**src/rtl/instr_fetch_unit_pkg.sv**
```systemverilog
// ----------------------------------------------------------------------------
// instr_fetch_unit_pkg
//   Shared definitions for the instruction fetch unit: fetch FSM state
//   encodings, the EBREAK opcode that halts fetching, the instruction width
//   and the {pc, instr} record held by the prefetch FIFO.
//   No ports (package).
// ----------------------------------------------------------------------------
package instr_fetch_unit_pkg;

    localparam int INSTR_W = 32;

    localparam logic [INSTR_W-1:0] EBREAK_INSTR = 32'h0010_0073;

    typedef enum logic [1:0] {
        S_IDLE = 2'd0,
        S_RUN  = 2'd1,
        S_HALT = 2'd2
    } fetch_state_e;

    // One prefetch slot: the PC the word was fetched from and the word itself.
    typedef struct packed {
        logic [31:0]        pc;
        logic [INSTR_W-1:0] instr;
    } fetch_entry_t;

    // Fetch addresses are always word aligned; the low two bits are dropped.
    function automatic logic [31:0] alignPc(input logic [31:0] pc);
        return pc & 32'hFFFF_FFFC;
    endfunction

endpackage

```
**src/rtl/instr_fetch_unit_fifo.sv**
```systemverilog
// ----------------------------------------------------------------------------
// fetch_fifo
//   Synchronous prefetch FIFO of 64-bit {pc, instr} entries.
//   Supports simultaneous push and pop when full (occupancy unchanged) and a
//   flush that empties it in one cycle, taking priority over push and pop.
//   The head entry is presented combinationally and reads as zero when empty.
// Ports:
//   clk      in   rising-edge clock
//   rst      in   asynchronous active-high reset (FIFO empty)
//   push     in   write wr_data at the tail
//   pop      in   drop the head entry
//   flush    in   discard all entries
//   wr_data  in   entry to write
//   rd_data  out  head entry (zero when empty)
//   full     out  DEPTH entries held
//   empty    out  no entries held
//   count    out  number of entries held (0..DEPTH)
// ----------------------------------------------------------------------------
module fetch_fifo
    import instr_fetch_unit_pkg::*;
#(
    parameter int DEPTH = 4
) (
    input  logic                   clk,
    input  logic                   rst,
    input  logic                   push,
    input  logic                   pop,
    input  logic                   flush,
    input  fetch_entry_t           wr_data,
    output fetch_entry_t           rd_data,
    output logic                   full,
    output logic                   empty,
    output logic [$clog2(DEPTH):0] count
);

    localparam int AW = $clog2(DEPTH);

    fetch_entry_t r_mem [DEPTH];
    logic [AW:0]  r_wrPtr;
    logic [AW:0]  r_rdPtr;
    logic         w_doPush;
    logic         w_doPop;

    // Pointers carry one extra wrap bit so full and empty are distinguishable.
    assign count = r_wrPtr - r_rdPtr;
    assign empty = (r_wrPtr == r_rdPtr);
    assign full  = (r_wrPtr[AW] != r_rdPtr[AW]) &&
                   (r_wrPtr[AW-1:0] == r_rdPtr[AW-1:0]);

    // A pop frees a slot in the same cycle, so push into a full FIFO is
    // allowed when it coincides with a pop.
    assign w_doPop  = pop && !empty && !flush;
    assign w_doPush = push && !flush && (!full || w_doPop);

    always_ff @(posedge clk) begin
        if (w_doPush) begin
            r_mem[r_wrPtr[AW-1:0]] <= wr_data;
        end
    end

    always_ff @(posedge clk or posedge rst) begin
        if (rst) begin
            r_wrPtr <= '0;
            r_rdPtr <= '0;
        end else if (flush) begin
            r_wrPtr <= '0;
            r_rdPtr <= '0;
        end else begin
            if (w_doPush) begin
                r_wrPtr <= r_wrPtr + 1'b1;
            end
            if (w_doPop) begin
                r_rdPtr <= r_rdPtr + 1'b1;
            end
        end
    end

    assign rd_data = empty ? '0 : r_mem[r_rdPtr[AW-1:0]];

endmodule

```
**src/rtl/instr_fetch_unit.sv**
```systemverilog
// ----------------------------------------------------------------------------
// instr_fetch_unit
//   PC-side initiator for a combinational instruction memory. Drives the
//   fetch address, captures the returned word, buffers {pc, instr} pairs in a
//   prefetch FIFO and hands them to decode over valid/ready. Accepts
//   branch/jump redirects (flush + restart) and halts after fetching EBREAK.
// Parameters:
//   RESET_PC    PC after reset (word aligned)
//   FIFO_DEPTH  prefetch entries (power of 2, >= 2)
// Ports:
//   clk, rst        clock / asynchronous active-high reset
//   fetch_en        fetching permitted
//   addr_from_pc    byte address to instruction memory (current PC)
//   instruction     memory read data for addr_from_pc, same cycle
//   redirect_valid  pulse: flush and restart at redirect_pc
//   redirect_pc     new fetch address
//   dec_valid       head entry available to decode
//   dec_ready       decode accepts the head entry
//   dec_instr       head instruction (0 when FIFO empty)
//   dec_pc          head PC (0 when FIFO empty)
//   halted          fetch halted after EBREAK
//   misalign_err    pulse: last redirect target was not word aligned
// Optional feature, macro FETCH_PERF_EN:
//   perf_fetch_cnt  pushes into the FIFO (wrapping)
//   perf_stall_cnt  running cycles blocked by a full FIFO (wrapping)
// ----------------------------------------------------------------------------
module instr_fetch_unit
    import instr_fetch_unit_pkg::*;
#(
    parameter logic [31:0] RESET_PC   = 32'h0000_0000,
    parameter int          FIFO_DEPTH = 4
) (
    input  logic               clk,
    input  logic               rst,
    input  logic               fetch_en,
    output logic [31:0]        addr_from_pc,
    input  logic [INSTR_W-1:0] instruction,
    input  logic               redirect_valid,
    input  logic [31:0]        redirect_pc,
    output logic               dec_valid,
    input  logic               dec_ready,
    output logic [INSTR_W-1:0] dec_instr,
    output logic [31:0]        dec_pc,
    output logic               halted,
    output logic               misalign_err
`ifdef FETCH_PERF_EN
    ,
    output logic [31:0]        perf_fetch_cnt,
    output logic [31:0]        perf_stall_cnt
`endif
);

    localparam int CW = $clog2(FIFO_DEPTH) + 1;

    fetch_state_e  r_state;
    fetch_state_e  w_stateNext;
    logic [31:0]   r_pc;
    logic          r_misalign;

    logic          w_push;
    logic          w_pop;
    logic          w_hasRoom;
    logic          w_isEbreak;
    logic          w_full;
    logic          w_empty;
    logic [CW-1:0] w_count;
    fetch_entry_t  w_wrEntry;
    fetch_entry_t  w_head;

    // Decode never sees an entry in a redirect cycle: the FIFO is being
    // flushed, so whatever sits at the head is already stale.
    assign dec_valid = !w_empty && !redirect_valid;
    assign w_pop     = dec_valid && dec_ready;

    assign w_hasRoom  = (w_count < CW'(FIFO_DEPTH));
    assign w_isEbreak = (instruction == EBREAK_INSTR);

    // Push only while running, enabled and not redirecting. A pop in the same
    // cycle frees a slot, so a full FIFO can still accept the new word.
    assign w_push = (r_state == S_RUN) && fetch_en && !redirect_valid &&
                    (w_hasRoom || w_pop);

    assign w_wrEntry = '{pc: r_pc, instr: instruction};

    fetch_fifo #(
        .DEPTH (FIFO_DEPTH)
    ) u_fifo (
        .clk     (clk),
        .rst     (rst),
        .push    (w_push),
        .pop     (w_pop),
        .flush   (redirect_valid),
        .wr_data (w_wrEntry),
        .rd_data (w_head),
        .full    (w_full),
        .empty   (w_empty),
        .count   (w_count)
    );

    assign dec_instr    = w_head.instr;
    assign dec_pc       = w_head.pc;
    assign addr_from_pc = r_pc;
    assign halted       = (r_state == S_HALT);
    assign misalign_err = r_misalign;

    always_ff @(posedge clk or posedge rst) begin
        if (rst) begin
            r_state <= S_IDLE;
        end else begin
            r_state <= w_stateNext;
        end
    end

    // Halt is left only by a redirect; the EBREAK word itself is pushed so
    // decode still receives it before fetching stops.
    always_comb begin
        w_stateNext = r_state;
        case (r_state)
            S_IDLE: begin
                if (fetch_en) begin
                    w_stateNext = S_RUN;
                end
            end
            S_RUN: begin
                if (redirect_valid) begin
                    w_stateNext = fetch_en ? S_RUN : S_IDLE;
                end else if (w_push && w_isEbreak) begin
                    w_stateNext = S_HALT;
                end else if (!fetch_en) begin
                    w_stateNext = S_IDLE;
                end
            end
            S_HALT: begin
                if (redirect_valid) begin
                    w_stateNext = fetch_en ? S_RUN : S_IDLE;
                end
            end
            default: begin
                w_stateNext = S_IDLE;
            end
        endcase
    end

    // The PC advances only when a word is actually accepted into the FIFO,
    // so after EBREAK it rests on the following word address.
    always_ff @(posedge clk or posedge rst) begin
        if (rst) begin
            r_pc <= RESET_PC;
        end else if (redirect_valid) begin
            r_pc <= alignPc(redirect_pc);
        end else if (w_push) begin
            r_pc <= r_pc + 32'd4;
        end
    end

    // Registered so the error pulse lines up with the realigned PC.
    always_ff @(posedge clk or posedge rst) begin
        if (rst) begin
            r_misalign <= 1'b0;
        end else begin
            r_misalign <= redirect_valid && (redirect_pc[1:0] != 2'b00);
        end
    end

`ifdef FETCH_PERF_EN
    logic [31:0] r_perfFetch;
    logic [31:0] r_perfStall;

    // A stall is a cycle where fetching wanted to push but the FIFO was full
    // and nothing drained to make room.
    always_ff @(posedge clk or posedge rst) begin
        if (rst) begin
            r_perfFetch <= '0;
            r_perfStall <= '0;
        end else begin
            if (w_push) begin
                r_perfFetch <= r_perfFetch + 32'd1;
            end
            if ((r_state == S_RUN) && fetch_en && !redirect_valid &&
                w_full && !w_pop) begin
                r_perfStall <= r_perfStall + 32'd1;
            end
        end
    end

    assign perf_fetch_cnt = r_perfFetch;
    assign perf_stall_cnt = r_perfStall;
`else
    // Full is only needed for stall accounting; the name keeps lint quiet.
    logic w_unusedFull;
    assign w_unusedFull = w_full;
`endif

endmodule
```
**config.mk**
```make
export PLATFORM = ihp-sg13g2
export DESIGN_NAME = instr_fetch_unit
export DESIGN_NICKNAME = d
export VERILOG_FILES = /design/src/rtl/instr_fetch_unit_pkg.sv /design/src/rtl/instr_fetch_unit_fifo.sv /design/src/rtl/instr_fetch_unit.sv
export SDC_FILE = /design/constraint.sdc
export NUM_CORES = 1
export LEC_CHECK = 0
export ABC_CLOCK_PERIOD_IN_PS = 1940
export CELL_PAD_IN_SITES_DETAIL_PLACEMENT = 0
export CELL_PAD_IN_SITES_GLOBAL_PLACEMENT = 1
export CORE_ASPECT_RATIO = 1.5
export CORE_UTILIZATION = 45
export DETAILED_ROUTE_END_ITERATION = 6
export DONT_BUFFER_PORTS = 1
export MAX_ROUTING_LAYER = Metal4
export PLACE_DENSITY = 0.78
export SLEW_MARGIN = 20
export SYNTH_ARGS = -nofsm -noshare
export SYNTH_HDL_FRONTEND = slang
export SYNTH_HIERARCHICAL = 1
export SYNTH_SLANG_ARGS = --single-unit
```
**constraint.sdc**
```tcl
create_clock -name clk -period 1.94 [get_ports clk]
set_clock_uncertainty 0.05 [all_clocks]
set_input_delay 0.194 -clock clk [delete_from_list [all_inputs] [get_ports clk]]
set_output_delay 0.194 -clock clk [all_outputs]
set_load 0.01 [all_outputs]
```
Word-level counts from Yosys, hierarchy flattened:

Memory sizes are Yosys's and may differ from the RTL's.
Index checks and enable logic that the tools add are counted.

* memories kept: 1
* bits of input ports: 69
* logic and storage cells: 59
* bits in registers: 41
* memory bits (writable): 256
* output and inout bits: 99

Memory list
* u_fifo.r_mem: words 4, bits a word 64, read ports 1, clocked after memory_dff 0, wr ports 1, RTL line instr_fetch_unit_fifo.sv:38 `fetch_entry_t r_mem [DEPTH];`

* equality and inequality tests: 9
* reduce and logical (&&, ||, !) cells: 23
* mux-type cells: 16
* order comparisons: 1
* $add $sub $neg: 4

Operators with widths (number)
* two-way mux 32 bit: 2
* two-way mux 64 bit: 1
* adder 32 x 3 -> 32 bit (second input constant): 1
* equality test 32 x 21 -> 1 bit (second input constant): 1
* logical AND 1 bit: 12
* two-way mux 3 bit: 4
* two-way mux 2 bit: 5
* nonzero test 2 bit: 4
* adder 3 x 1 -> 3 bit (second input constant): 2
* case mux 2 bit (3 select lines): 1
* inequality test 2 bit (second input constant): 2
* inequality test 4 x 3 -> 1 bit (second input constant): 1
* equality test 3 bit: 1
* zero test 1 bit: 3
* < comparator 3 bit (second input constant): 1
* two-way mux 1 bit: 3
* AND reduction 3 bit: 1
* subtractor 3 bit: 1
* equality test 2 x 1 -> 1 bit (second input constant): 1
* equality test 2 bit: 1
* equality test 2 bit (second input constant): 1
* zero test 2 bit: 1
* logical OR 1 bit: 2
* inequality test 1 bit: 1

Depth between registers and ports, before layout:

Gate-level depths: netlist (run 1).

* word-level depth: 10
* depth in mapped cells: 16
* depth with buffers taken out: 9

Cells and area by module:

The synthesis (run 1) kept the hierarchy.

Modules (own cells, without submodules)
* fetch_fifo: cells each 749, sequential area each 12835.1 um^2, area an instance 22039.5 um^2, times used 1
* instr_fetch_unit: cells each 235, sequential area each 1616.6 um^2, area an instance 3654.2 um^2, times used 1

Worst setup path before layout (run 1):

OpenSTA, ideal clock, no wires.

* path type: reg-to-reg
* start point: reg u_fifo.r_rdPtr[1]
* end point: mem u_fifo/r_mem[1][37] (netlist name)
* period minus slack after synthesis: 2.123 ns
* path buffers: 7
* slack: -0.183 ns
* required time: 1.767 ns
* stages on the path, launching flop included: 17
* data arrival time: 1.951 ns
* setup time: 0.123 ns
* cells stage by stage: dfrbpq_1 > buf_2 > xnor2_1 > nand3_1 > buf_1 > buf_1 > inv_1 > nand2b_1 > a21o_1 > buf_1 > nor2_1 > nor2b_1 > and4_1 > buf_4 > buf_16 > buf_16 > mux2_1

* word-level cells in the longest chain between the ends: 10
* elaborated cells between the ends (all ways): 18
* classes of those cells: add/sub: 1; order compare: 1; eq/ne: 2; mux: 2; reduce/logical: 12

Ends and longest elaborated chain
* from (decl): RTL line instr_fetch_unit_fifo.sv:40 `logic [AW:0] r_rdPtr;`
* from (signal assigned): RTL line instr_fetch_unit_fifo.sv:73 `r_rdPtr <= r_rdPtr + 1'b1;`
* equality test 3 bit: RTL line instr_fetch_unit_fifo.sv:46 `assign empty = (r_wrPtr == r_rdPtr);`
* named net w_empty: RTL line instr_fetch_unit.sv:65 `logic w_empty;`
* zero test 1 bit: RTL line instr_fetch_unit.sv:72 `assign dec_valid = !w_empty && !redirect_valid;`
* logical AND 1 bit: RTL line instr_fetch_unit.sv:72
* logical AND 1 bit: RTL line instr_fetch_unit.sv:73 `assign w_pop = dec_valid && dec_ready;`
* logical OR 1 bit: RTL line instr_fetch_unit.sv:81 `(w_hasRoom || w_pop);`
* logical AND 1 bit: RTL line instr_fetch_unit.sv:80 `assign w_push = (r_state == S_RUN) && fetch_en && !redirect_valid &&`
* named net w_push: RTL line instr_fetch_unit.sv:60 `logic w_push;`
* logical AND 1 bit (2 in a row): RTL line instr_fetch_unit_fifo.sv:53 `assign w_doPush = push && !flush && (!full || w_doPop);`
* two-way mux 1 bit: RTL line instr_fetch_unit_fifo.sv:56 `if (w_doPush) begin`
* two-way mux 1 bit (not written as such): RTL line instr_fetch_unit_fifo.sv:57 `r_mem[r_wrPtr[AW-1:0]] <= wr_data;`
* to (decl): RTL line instr_fetch_unit_fifo.sv:38

The timed path passes the listed nets, and every way through them passes these cells.

Final worst setup path (run 1):

* start point: reg u_fifo.r_rdPtr[0]
* end point: mem u_fifo/r_mem[1][56] (netlist name)

* elaborated cells between the ends (all ways): 18
* classes of those cells: add/sub: 1; order compare: 1; eq/ne: 2; mux: 2; reduce/logical: 12

RTL lines
* subtractor 3 bit: RTL line instr_fetch_unit_fifo.sv:45 `assign count = r_wrPtr - r_rdPtr;`
* named net w_count[2]: RTL line instr_fetch_unit.sv:66 `logic [CW-1:0] w_count;`
* < comparator 3 bit: RTL line instr_fetch_unit.sv:75 `assign w_hasRoom = (w_count < CW'(FIFO_DEPTH));`
* logical OR 1 bit: RTL line instr_fetch_unit.sv:81
* logical AND 1 bit: RTL line instr_fetch_unit.sv:80
* named net w_push: RTL line instr_fetch_unit.sv:60
* logical AND 1 bit (2 in a row): RTL line instr_fetch_unit_fifo.sv:53
* two-way mux 1 bit: RTL line instr_fetch_unit_fifo.sv:56
* two-way mux 1 bit (not written as such): RTL line instr_fetch_unit_fifo.sv:57

The timed path passes the listed nets, and every way through them passes these cells.

==> run_results.csv, run 1 <==
group,metric,value,unit
synthesis,synthCells,982,
global_routing,grt_overflow,0,
setup_path,critPathMaxFanout,8,
pwr,peakVddDrop,9.37,mV
sta,post-route-period-util,0.953,
floorplanning,chipWidth,230,um
place,port_buffers,0,
clock_network,clk_latency,260,ps
clock_network,htreeDepth,3,
flow_run,maxCapViolations,0,
global_routing,antenna_found_initial,0,
sta,holdWs,0.673,ps
sta,fin_crit,1850,ps
cells_and_area,fin_cells,1434,
sta,worst_pin_slew,374,ps
synthesis,syn_area_per_cell,26.1,sq um
sta,drv_slew,0,
setup_path,cp_data_required_time,2030,ps
hold_path,worstHoldStart,"redirect_valid",
cells_and_area,nNetsFinal,1501,
drt,vias,8646,
sta,setup_viol_count_final,0,
cells_and_area,layout_common_cells,"dfrbpq_1, mux2_1, tiehi",
hold_path,worstHoldEndpoint,"addr_from_pc[10]",
floorplanning,tap-cell-count,0,
synthesis,synth_area,25700,sq um
clock_network,cts_root_buf,"buf_16",
clock_network,clock-sinks,295,
place,dp_hpwl,34400,um
sta,drv_fanout,0,
global_routing,grt_pass1_vias,9372,
floorplanning,core,56600,sq um
clock_network,cts_tree,"done",
place,gp_congestion,0.638,
clock_network,cts_made_buffers,46,
pwr,powerDensity,512,nW/um^2
setup_path,cp-end-kind,"register",
hold_path,min_path_cells,2,
drt,drt_first_pass_iters,4,
floorplanning,ios,168,
pwr,power.total,16.0,mW
clock_network,clockBufferDepth,3,
place,dp.cells,1293,
pwr,leakagePower,1820,nW
floorplanning,start_util,0.454,
setup_path,startpoint_type,"register",
drt,wl_per_cell,33.9,um
setup_path,r2r-start,"u_fifo/r_rdPtr[0]",
clock_network,clkTransAtPathRegs,20,ps
drt,vias_per_cell,6.03,
drt,drc,0,
drt,drt-total-wl,48700,um
floorplanning,dieHeight,328,um
cells_and_area,area_growth,21.9,%
synthesis,synth_warnings,4,
cells_and_area,fill_cells,2837,
cells_and_area,final_common_cell,"dfrbpq_1",
floorplanning,std_cell_rows,77,
setup_path,cp.arrival,1940,ps
sta,finalSetupTns,0,ps
drt,ant_nets,0,
setup_path,r2r_slack,90,ps
sta,fmax,0.541,GHz
setup_path,path_class,"register to register",
sta,final-hold-violation-count,0,
cells_and_area,antenna_cells,0,
setup_path,reg2reg_depth,11,
global_routing,grt_pass1_wl,72600,um
hold_path,hold_path_class,"primary input to register",
global_routing,grt_use_total,0.116,
floorplanning,dieArea,75300,sq um
drt,drt_iter0_drc,396,
setup_path,rr_endpoint,"u_fifo/r_mem[1][56]",
cells_and_area,drive_above_1_share,0.0816,
sta,slew_headroom,0.851,
global_routing,grt_max_degree,51,
status,status,"complete, no violations",
-- metal layers --
metal   vias up  GRT usage  wire length (um)
Metal1     4507          -                 -
Metal2     4036      0.216             27600
Metal3      103      0.127             20200
Metal4        0   0.000622               851
Metal5        -          -                 0
-- critical path, cell delays in order (launching register included) --
cell      delay [ps]
dfrbpq_2         200
nor2b_2          130
a21oi_1           80
nor2_1           100
xnor2_1          120
a21o_1           140
nor2_2            90
nor2b_2          130
and4_1           220
buf_4            180
buf_8            120
mux2_1           160
-- what timing repair did --
action / 4_1_cts / 5_1_grt
gates resized for setup: 15 / 10
hold buffers: 74 / 1
endpoints found under the setup margin: 51 / 173
hold endpoints to repair: 156 / 1
setup buffers: 0 / 13
pin swaps: 0 / 5
-- through the flow --
step	area (sq um)	worst slack (ps)	utilization
2_1_floorplan	27600	22.5	-
3_3_place_gp	27600	-48.8	0.489
3_5_place_dp	27600	-13.0	0.489
4_1_cts	31100	9.92	0.550
5_1_grt	31300	-28.5	0.553
6_report	31300	91.0	0.553
-- registers in the layout (all words and copies together) (netlist names) --
name and flops:
u_fifo/r_mem 256, r_state 2, u_fifo/r_wrPtr 3, misalign_err 1
u_fifo/r_rdPtr 3, addr_from_pc 30
-- how the worst max path moves through the flow --
stage,cells past startpoint,start,endpoint
after floorplan,16,u_fifo/r_wrPtr[0],u_fifo/r_mem[1][37]
after global placement,6,u_fifo/r_rdPtr[1],dec_pc[0]
after detailed placement,6,u_fifo/r_rdPtr[1],dec_pc[0]
after CTS,11,u_fifo/r_wrPtr[0],u_fifo/r_mem[3][4]
after global routing,12,u_fifo/r_rdPtr[0],u_fifo/r_mem[3][3]
final,11,u_fifo/r_rdPtr[0],u_fifo/r_mem[1][56]
-- cell type report --
class	instances	area [sq um]	share of cell area
Timing Repair Buffer	209	2640	0.0843
Clock inverter	1	5.44	0.000174
Sequential cell	295	14500	0.462
Clock buffer	49	2220	0.0710
Multi-Input combinational cell	601	9970	0.319
Inverter	13	74.4	0.00238
Tie cell	266	1930	0.0617
-- where the power goes --
part | switching, mW | total (mW) | internal, mW
Sequential | 0.266 | 9.34 | 9.07
Clock | 1.84 | 5.51 | 3.67
Combinational | 0.449 | 1.18 | 0.734
Note: power is estimated with default switching activity, not from simulation.
==> run 2, diff against run 1 <==
Settings changed: SETUP_SLACK_MARGIN set to 0.1.
==> run 2 against run 1 <==
The flow now finishes with violations (hold timing). Count of clock-buffer cells in the layout is the same. Sequential share of layout area is 0.39 points lower. Via count shrank 0.53%. Total power about the same. Final area is 0.85% higher. Utilization rose by 0.47 points.
==> run_results.csv, run 2 (synthesis results as in run 1) <==
group,metric,value,unit
status,status,"complete, but fails checks",
status,violations,"hold timing",
drt,drt_iter0_drc,359,
setup_path,startpoint_type,"register",
hold_path,worstHoldStart,"redirect_valid",
sta,drv_fanout,0,
global_routing,grt.busiest_layer,"Metal2",
sta,setup_viol_count_final,0,
drt,wirelength_metal2,26900,um
global_routing,grtUsagemetal4,0.00187,
cells_and_area,area_growth,23.0,%
cells_and_area,drive_above_1_share,0.0906,
cells_and_area,final_area,31600,sq um
global_routing,grt_max_degree,45,
sta,rsz0062_at_grt,"true",
cells_and_area,antenna_cells,0,
sta,drv_slew,0,
clock_network,cts_tree,"done",
floorplanning,start_util,0.454,
global_routing,grt_pass1_wl,72200,um
sta,final-hold-violation-count,1,
clock_network,clock-sinks,295,
global_routing,grt_pass1_vias,9315,
pwr,peakVddDrop,15.0,mV
place,gp_congestion,0.645,
sta,worst_slack,181,ps
pwr,powerDensity,508,nW/um^2
place,place_area,27600,sq um
clock_network,cts_root_buf,"buf_16",
setup_path,path_class,"register to register",
global_routing,grtUsagemetal2,0.213,
drt,wl_metal4,664,um
setup_path,cp_data_required_time,2030,ps
setup_path,critPathMaxStageDelay,230,ps
cells_and_area,fin_cells,1435,
global_routing,use_metal3,0.127,
drt,drt_first_pass_iters,4,
global_routing,grt_overflow,0,
clock_network,cts_hold_buf,76,
cells_and_area,utilization,0.558,
clock_network,htreeDepth,3,
sta,post-route-period-util,0.907,
floorplanning,dieArea,75300,sq um
flow_run,maxCapViolations,0,
floorplanning,tap-cell-count,0,
setup_path,rr_endpoint,"u_fifo/r_mem[1][38]",
setup_path,cp.arrival,1850,ps
setup_path,crit_path_frequent_cell,"buf_1",
floorplanning,ios,168,
clock_network,clkTransAtPathRegs,20,ps
setup_path,path_cells,"xnor2_1, nand3_1, inv_4, nor2_1, and2_2, or4_1, buf_1, and4_2, buf_8, buf_1, mux2_1",
drt,vias,8600,
place,dp_hpwl,34300,um
drt,drc,0,
hold_path,worstHoldEndpoint,"addr_from_pc[18]",
sta,worst_pin_slew,351,ps
floorplanning,dieHeight,328,um
hold_path,min_path_cells,1,
drt,drt-total-wl,48000,um
cells_and_area,final_common_cell,"dfrbpq_1",
cells_and_area,fill_cells,2756,
place,place_worst_setup_slack,51.8,ps
floorplanning,std_cell_rows,77,
place,dp.cells,1287,
setup_path,r2r_slack,180,ps
setup_path,reg2reg_depth,11,
clock_network,clockBufferDepth,3,
setup_path,r2r-start,"u_fifo/r_wrPtr[0]",
clock_network,clk_latency,270,ps
clock_network,cts_made_buffers,46,
drt,metal3WireLength,20400,um
floorplanning,core,56600,sq um
global_routing,grt_use_total,0.115,
hold_path,hold_path_class,"primary input to register",
sta,finalSetupTns,0,ps
pwr,power.total,16.0,mW
drt,ant_nets,0,
sta,holdWs,-20.9,ps
global_routing,antenna_found_initial,0,
sta,slew_headroom,0.860,
cells_and_area,nNetsFinal,1502,
sta,fmax,0.569,GHz
drt,vias_per_cell,5.99,
setup_path,crit_slowest_cell,"and4_2",
setup_path,cp-end-kind,"register",
floorplanning,chipWidth,230,um
cells_and_area,largest_reg_flops,256,
cells_and_area,layout_common_cells,"dfrbpq_1, mux2_1, tiehi",
setup_path,critPathMaxFanout,8,
pwr,leakagePower,1820,nW
place,port_buffers,0,
drt,wl_per_cell,33.5,um
sta,fin_crit,1760,ps
-- run 2: changes by cell type in the layout (fill, tap and decap cells not counted), sizes merged --
cell,change
buf,+1
-- run 2: worst max-delay path by stage --
stage	start	cells after the start	to	slack, ps
2_1_floorplan	u_fifo/r_wrPtr[0]	16	u_fifo/r_mem[1][37]	70
5_1_grt	u_fifo/r_wrPtr[0]	10	u_fifo/r_mem[2][8]	80
6_report	u_fifo/r_wrPtr[0]	11	u_fifo/r_mem[1][38]	180
3_5_place_dp	u_fifo/r_rdPtr[0]	5	dec_pc[0]	50
3_3_place_gp	u_fifo/r_rdPtr[0]	5	dec_pc[0]	40
4_1_cts	u_fifo/r_rdPtr[1]	5	dec_instr[2]	80
-- run 2: critical path, delay by kind of cell, from the launching register on --
kind                   cells  cell delay [ps]
multiplexers               1              170
buffers and inverters      4              400
flip-flops                 1              190
AND/OR/NAND/NOR            5              700
XOR/XNOR                   1              130
-- run 2: report_power, final --
| group | switching, mW | internal [mW] |
|---|---|---|
| Clock | 1.82 | 3.67 |
| Combinational | 0.457 | 0.738 |
| Sequential | 0.261 | 9.07 |
-- run 2: metal layers --
metal | up-vias | part of all wire
Metal1 | 4519 | -
Metal5 | - | 0
Metal4 | 0 | 0.014
Metal3 | 92 | 0.42
Metal2 | 3989 | 0.56
-- run 2: final cells by class --
| cell class | instances | area, sq um | area share |
|---|---|---|---|
| sequential | 295 | 14500 | 0.458 |
| multi-input combinational | 601 | 9980 | 0.316 |
| timing repair buffer | 210 | 2890 | 0.0916 |
| clock buffer | 49 | 2220 | 0.0704 |
| tie | 266 | 1930 | 0.0612 |
| inverter | 13 | 78.0 | 0.00247 |
| clock inverter | 1 | 5.44 | 0.000172 |
-- run 2: timing repair --
| action | in CTS | in global routing |
|---|---|---|
| endpoints found under the setup margin | 184 | 232 |
| setup buffers | 4 | 15 |
| endpoints found under the hold margin | 159 | 1 |
| gates resized for setup | 32 | 32 |
| pin swaps | 3 | 13 |
